[config.mk]
export PLATFORM = asap7
export DESIGN_NAME = button_debouncer
export DESIGN_NICKNAME = d
export VERILOG_FILES = /design/src/rtl/button_debouncer.sv
export SDC_FILE = /design/constraint.sdc
export NUM_CORES = 1
export LEC_CHECK = 0
export BUFFER_PORTS_ARGS = -buffer_cell BUFx2_ASAP7_75t_R
export CAP_MARGIN = 10
export CORE_UTILIZATION = 54
export CORNER = WC
export CTS_CLUSTER_SIZE = 14
export DETAILED_ROUTE_END_ITERATION = 10
export HOLD_SLACK_MARGIN = 6.0
export PLACE_DENSITY = 0.84
export SYNTH_ARGS = -nofsm -noshare
export SYNTH_HDL_FRONTEND = slang
export SYNTH_SLANG_ARGS = --single-unit
[constraint.sdc]
# times in ps, capacitances in fF
create_clock -name clk -period 400 [get_ports clk]
set_input_delay 20 -clock clk [delete_from_list [all_inputs] [get_ports clk]]
set_output_delay 20 -clock clk [all_outputs]
set_load 2 [all_outputs]
[src/rtl/button_debouncer.sv]
// Button/switch debouncer: multi-flop synchronizer, four-state stability checker,
// registered debounced level, one-cycle edge strobes and an 8-bit press counter.
module button_debouncer #(
  parameter int SYNC_STAGES   = 2,
  parameter int STABLE_CYCLES = 4
) (
  input  logic       clk,
  input  logic       rst,
  input  logic       btn_in,
  output logic       db_out,
  output logic       rise_pulse,
  output logic       fall_pulse,
  output logic [7:0] press_count
);

  localparam int CNT_W = $clog2(STABLE_CYCLES) + 1;
  localparam logic [CNT_W-1:0] CNT_ZERO = {CNT_W{1'b0}};
  localparam logic [CNT_W-1:0] CNT_ONE  = CNT_W'(1);
  localparam logic [CNT_W-1:0] CNT_LAST = CNT_W'(STABLE_CYCLES - 1);

  typedef enum logic [1:0] {
    ST_LOW   = 2'd0,
    ST_CHK_H = 2'd1,
    ST_HIGH  = 2'd2,
    ST_CHK_L = 2'd3
  } state_t;

  logic [SYNC_STAGES-1:0] sync_q, sync_d;
  logic                   sync_out;
  state_t                 state_q, state_d;
  logic [CNT_W-1:0]       cnt_q, cnt_d;
  logic                   db_out_q, db_out_d;
  logic                   rise_q, rise_d;
  logic                   fall_q, fall_d;
  logic [7:0]             press_count_q, press_count_d;

  // Synchronizer chain: btn_in enters at bit 0, the oldest sample exits at the top.
  always_comb begin
    sync_d = {sync_q[SYNC_STAGES-2:0], btn_in};
  end

  assign sync_out = sync_q[SYNC_STAGES-1];

  // Synchronizer flops.
  always_ff @(posedge clk) begin
    if (rst) begin
      sync_q <= {SYNC_STAGES{1'b0}};
    end else begin
      sync_q <= sync_d;
    end
  end

  // State register together with the stability counter.
  always_ff @(posedge clk) begin
    if (rst) begin
      state_q <= ST_LOW;
      cnt_q   <= CNT_ZERO;
    end else begin
      state_q <= state_d;
      cnt_q   <= cnt_d;
    end
  end

  // Next-state logic: a level change is accepted after STABLE_CYCLES agreeing samples.
  always_comb begin
    state_d = state_q;
    cnt_d   = cnt_q;
    case (state_q)
      ST_LOW: begin
        if (sync_out) begin
          state_d = ST_CHK_H;
          cnt_d   = CNT_ONE;
        end else begin
          state_d = ST_LOW;
          cnt_d   = CNT_ZERO;
        end
      end
      ST_CHK_H: begin
        if (!sync_out) begin
          state_d = ST_LOW;
          cnt_d   = CNT_ZERO;
        end else if (cnt_q == CNT_LAST) begin
          state_d = ST_HIGH;
          cnt_d   = CNT_ZERO;
        end else begin
          state_d = ST_CHK_H;
          cnt_d   = cnt_q + CNT_ONE;
        end
      end
      ST_HIGH: begin
        if (!sync_out) begin
          state_d = ST_CHK_L;
          cnt_d   = CNT_ONE;
        end else begin
          state_d = ST_HIGH;
          cnt_d   = CNT_ZERO;
        end
      end
      ST_CHK_L: begin
        if (sync_out) begin
          state_d = ST_HIGH;
          cnt_d   = CNT_ZERO;
        end else if (cnt_q == CNT_LAST) begin
          state_d = ST_LOW;
          cnt_d   = CNT_ZERO;
        end else begin
          state_d = ST_CHK_L;
          cnt_d   = cnt_q + CNT_ONE;
        end
      end
      default: begin
        state_d = ST_LOW;
        cnt_d   = CNT_ZERO;
      end
    endcase
  end

  // Output logic is decoded from the next state so db_out moves on the accepting edge.
  always_comb begin
    db_out_d      = (state_d == ST_HIGH) || (state_d == ST_CHK_L);
    rise_d        = (state_q == ST_CHK_H) && (state_d == ST_HIGH);
    fall_d        = (state_q == ST_CHK_L) && (state_d == ST_LOW);
    press_count_d = press_count_q;
    if (rise_d) begin
      press_count_d = press_count_q + 8'd1;
    end else begin
      press_count_d = press_count_q;
    end
  end

  // Registered outputs.
  always_ff @(posedge clk) begin
    if (rst) begin
      db_out_q      <= 1'b0;
      rise_q        <= 1'b0;
      fall_q        <= 1'b0;
      press_count_q <= 8'd0;
    end else begin
      db_out_q      <= db_out_d;
      rise_q        <= rise_d;
      fall_q        <= fall_d;
      press_count_q <= press_count_d;
    end
  end

  assign db_out      = db_out_q;
  assign rise_pulse  = rise_q;
  assign fall_pulse  = fall_q;
  assign press_count = press_count_q;

endmodule
==> impl_metrics.tcl <==
set metrics [dict create \
    setup_viol 0 \
    worst_pin_slew_ps 124 \
    period_share 0.916 \
    drc_errors 0 \
    cp_data_arrival_time_ps 431 \
    nNetsFinal 108 \
    critPathCapture "press_count[6]" \
    r2r-end "press_count[6]" \
    yosysTopAreaCellShare 0.468 \
    ys_ff_latch 17 \
    m3_length_um 72 \
    slowest_stage "OR5x1" \
    synth_most_common_cell "DFFHQNx1" \
    r2r_start "cnt_q[0]" \
    syn_inst 81 \
    r2r_slack_ps 34 \
    core_um2 18.9 \
    m4_length_um 12 \
    area_growth_pct 23.9 \
    dp_slack_ps 40.3 \
    place.gp.congestion 0.487 \
    leakagePower_nw 169 \
    top_layer "M5" \
    hp-class "input pin to flip-flop" \
    htreeDepth 1 \
    drv_slew 0 \
    cp-end-kind "flip-flop" \
    routed_via_density 5.35 \
    setup_tns_ps 0 \
    synth_area_leaders "DFFHQNx1, INVx1, OR3x1" \
    ys_types 25 \
    critical_path.cell_chain "OR2x2 -> OR5x1 -> OR5x1 -> AND3x2" \
    place_inst 128 \
    clock_latency_ps 65 \
    outcome "finished clean" \
    drv_cap 0 \
    ys_seq_area_frac 0.468 \
    rows 16 \
    cts_sinks 17 \
    final_area_um2 13.1 \
    post-route-min-period_ps 366 \
    start_kind "flip-flop" \
    clk_pin_slew_worst_paths_ps 44 \
    power_density_nw_per_um2 4720 \
    synth-main-ff-cell "DFFHQNx1" \
    cts_root_buf "BUFx2" \
    cpMostUsedCell "OR5x1" \
    via_count 727 \
    r2r_cells 4 \
    place_hpwl_um 123 \
    yosysWarnings 1 \
    start_util 0.561 \
    ioPinCount 14 \
    numCtsBuffers 3 \
    synth.largest_area_cell "DFFHQNx1" \
    grt_use_total 0.0534 \
    cts_tree "built" \
    portBuffers 13 \
    critPathMaxFanout 10 \
    hold_violations 0 \
    clk_path_buf_depth 2 \
    avgSynthCellArea_um2 0.131 \
    final_core_util 0.695 \
    irDropWorstVdd_uv 1640 \
    max_slew_margin 0.611 \
    diodes 0 \
    grt_overflow 0 \
    drt-wirelength-per-cell_um 1.18 \
    final_cells 136 \
    die-height_um 6.43 \
    syn-num-nets 84 \
    place_area_um2 12.6 \
    max_clock_freq_mhz 2730 \
    die_area_um2 41.3 \
    rsz0062_at_grt "no" \
    async_flop_share 0 \
    worstSetupStartpoint "cnt_q[0]" \
    drtAntennaViolNets 0 \
    ys_top_cells_by_count "DFFHQNx1, INVx1, OR3x1, AND2x2, AND3x1" \
    grt_max_degree 11 \
    wirelength_um 161 \
    grt_pass1_wl_um 280 \
    drt-pass1-iter-count 2 \
    cts_setup_buffers 0 \
    die_width_um 6.43 \
    fillers 107 \
    max_stage_delay_ps 121 \
    grt_pass1_vias 664 \
    wl_m2_um 68 \
    cp.required_ps 465 \
    setup_ws_ps 33.8 \
    path_class "flip-flop to flip-flop" \
    fin_skew_ps 4.76 \
    drive_gt1_frac 0.404 \
    drt_iter0_markers 11 \
    netlist_area_um2 10.6 \
]
where the power goes:
part	internal [W]	switching, W	total [W]
clock network	0.00000791	0.0000117	0.0000196
logic	0.00000123	0.00000111	0.00000246
registers	0.0000396	0.000000223	0.0000399
cell families after synthesis:
group / Yosys count / share of synthesized area
AOI/OAI and AO/OA: 11 / 0.111
xor gates and xnor gates: 3 / 0.0454
buffers and inverters: 19 / 0.0949
DFF: 17 / 0.468
and+or+nand+nor: 31 / 0.281
layout by cell type (no fill, tap or decap):
master / instances
OAI21x1: 4
AO21x1: 3
AND3x2: 1
OA21x2: 1
OR2x2: 2
AND3x1: 5
INVx2: 1
BUFx2: 26
AND2x2: 5
OR3x1: 7
XOR2x2: 2
DFFHQNx1: 17
OR5x1: 2
AND5x1: 1
NOR2x1: 2
NAND2x1: 1
AND4x2: 1
INVx1: 15
OR4x2: 1
AOI21x1: 2
NOR3x1: 1
XNOR2x2: 1
OR4x1: 2
OA211x2: 1
layout make-up:
class	instances	area, um2	area share
multi-input combinational	45	4.64	0.353
sequential	17	4.96	0.377
tap	32	0.933	0.0710
clock buffer	4	0.292	0.0222
timing repair buffer	22	1.60	0.122
inverter	16	0.714	0.0544
sequential cells by signal (all words and copies together) (netlist names):
signal	count
press_count	8
cnt_q	3
state_q	2
sync_q	2
fall_pulse	1
rise_pulse	1
layer usage:
metal,global-route usage,vias to the layer above
M1,-,312
M2,0.114,376
M3,0.0949,31
M4,0.0222,8
M5,0.0331,0
M6,0,0
M7,0,-
per-stage QoR:
| stage | hold WS (ps) | power, W |
|---|---|---|
| finish | 12.7 | 0.0000620 |
| CTS | 9.84 | 0.0000624 |
| detailed placement | 49.6 | 0.0000435 |
| global route | 11.0 | 0.0000635 |
| global placement | 49.6 | 0.0000435 |
| floorplan | 11.3 | 0.0000428 |
critical path: cells and delay by family, from the launching register on:
kind	cells	cell delay (ps)
flip-flops	1	87
AND/OR/NAND/NOR	4	279
how the worst min path moves through the flow:
stage                           to  cells after the start  start
CTS                 press_count[5]                      4    rst
global placement    press_count[7]                      2    rst
floorplan           press_count[7]                      1    rst
detailed placement  press_count[7]                      2    rst
global route        press_count[5]                      4    rst
finish                  fall_pulse                      4    rst
timing repair:
action / in CTS / in global routing
resized for setup: 0 / 0
hold buffers: 4 / 0
endpoints found under the hold margin: 5 / 0
No activity file was read; power rests on OpenSTA's default activity.
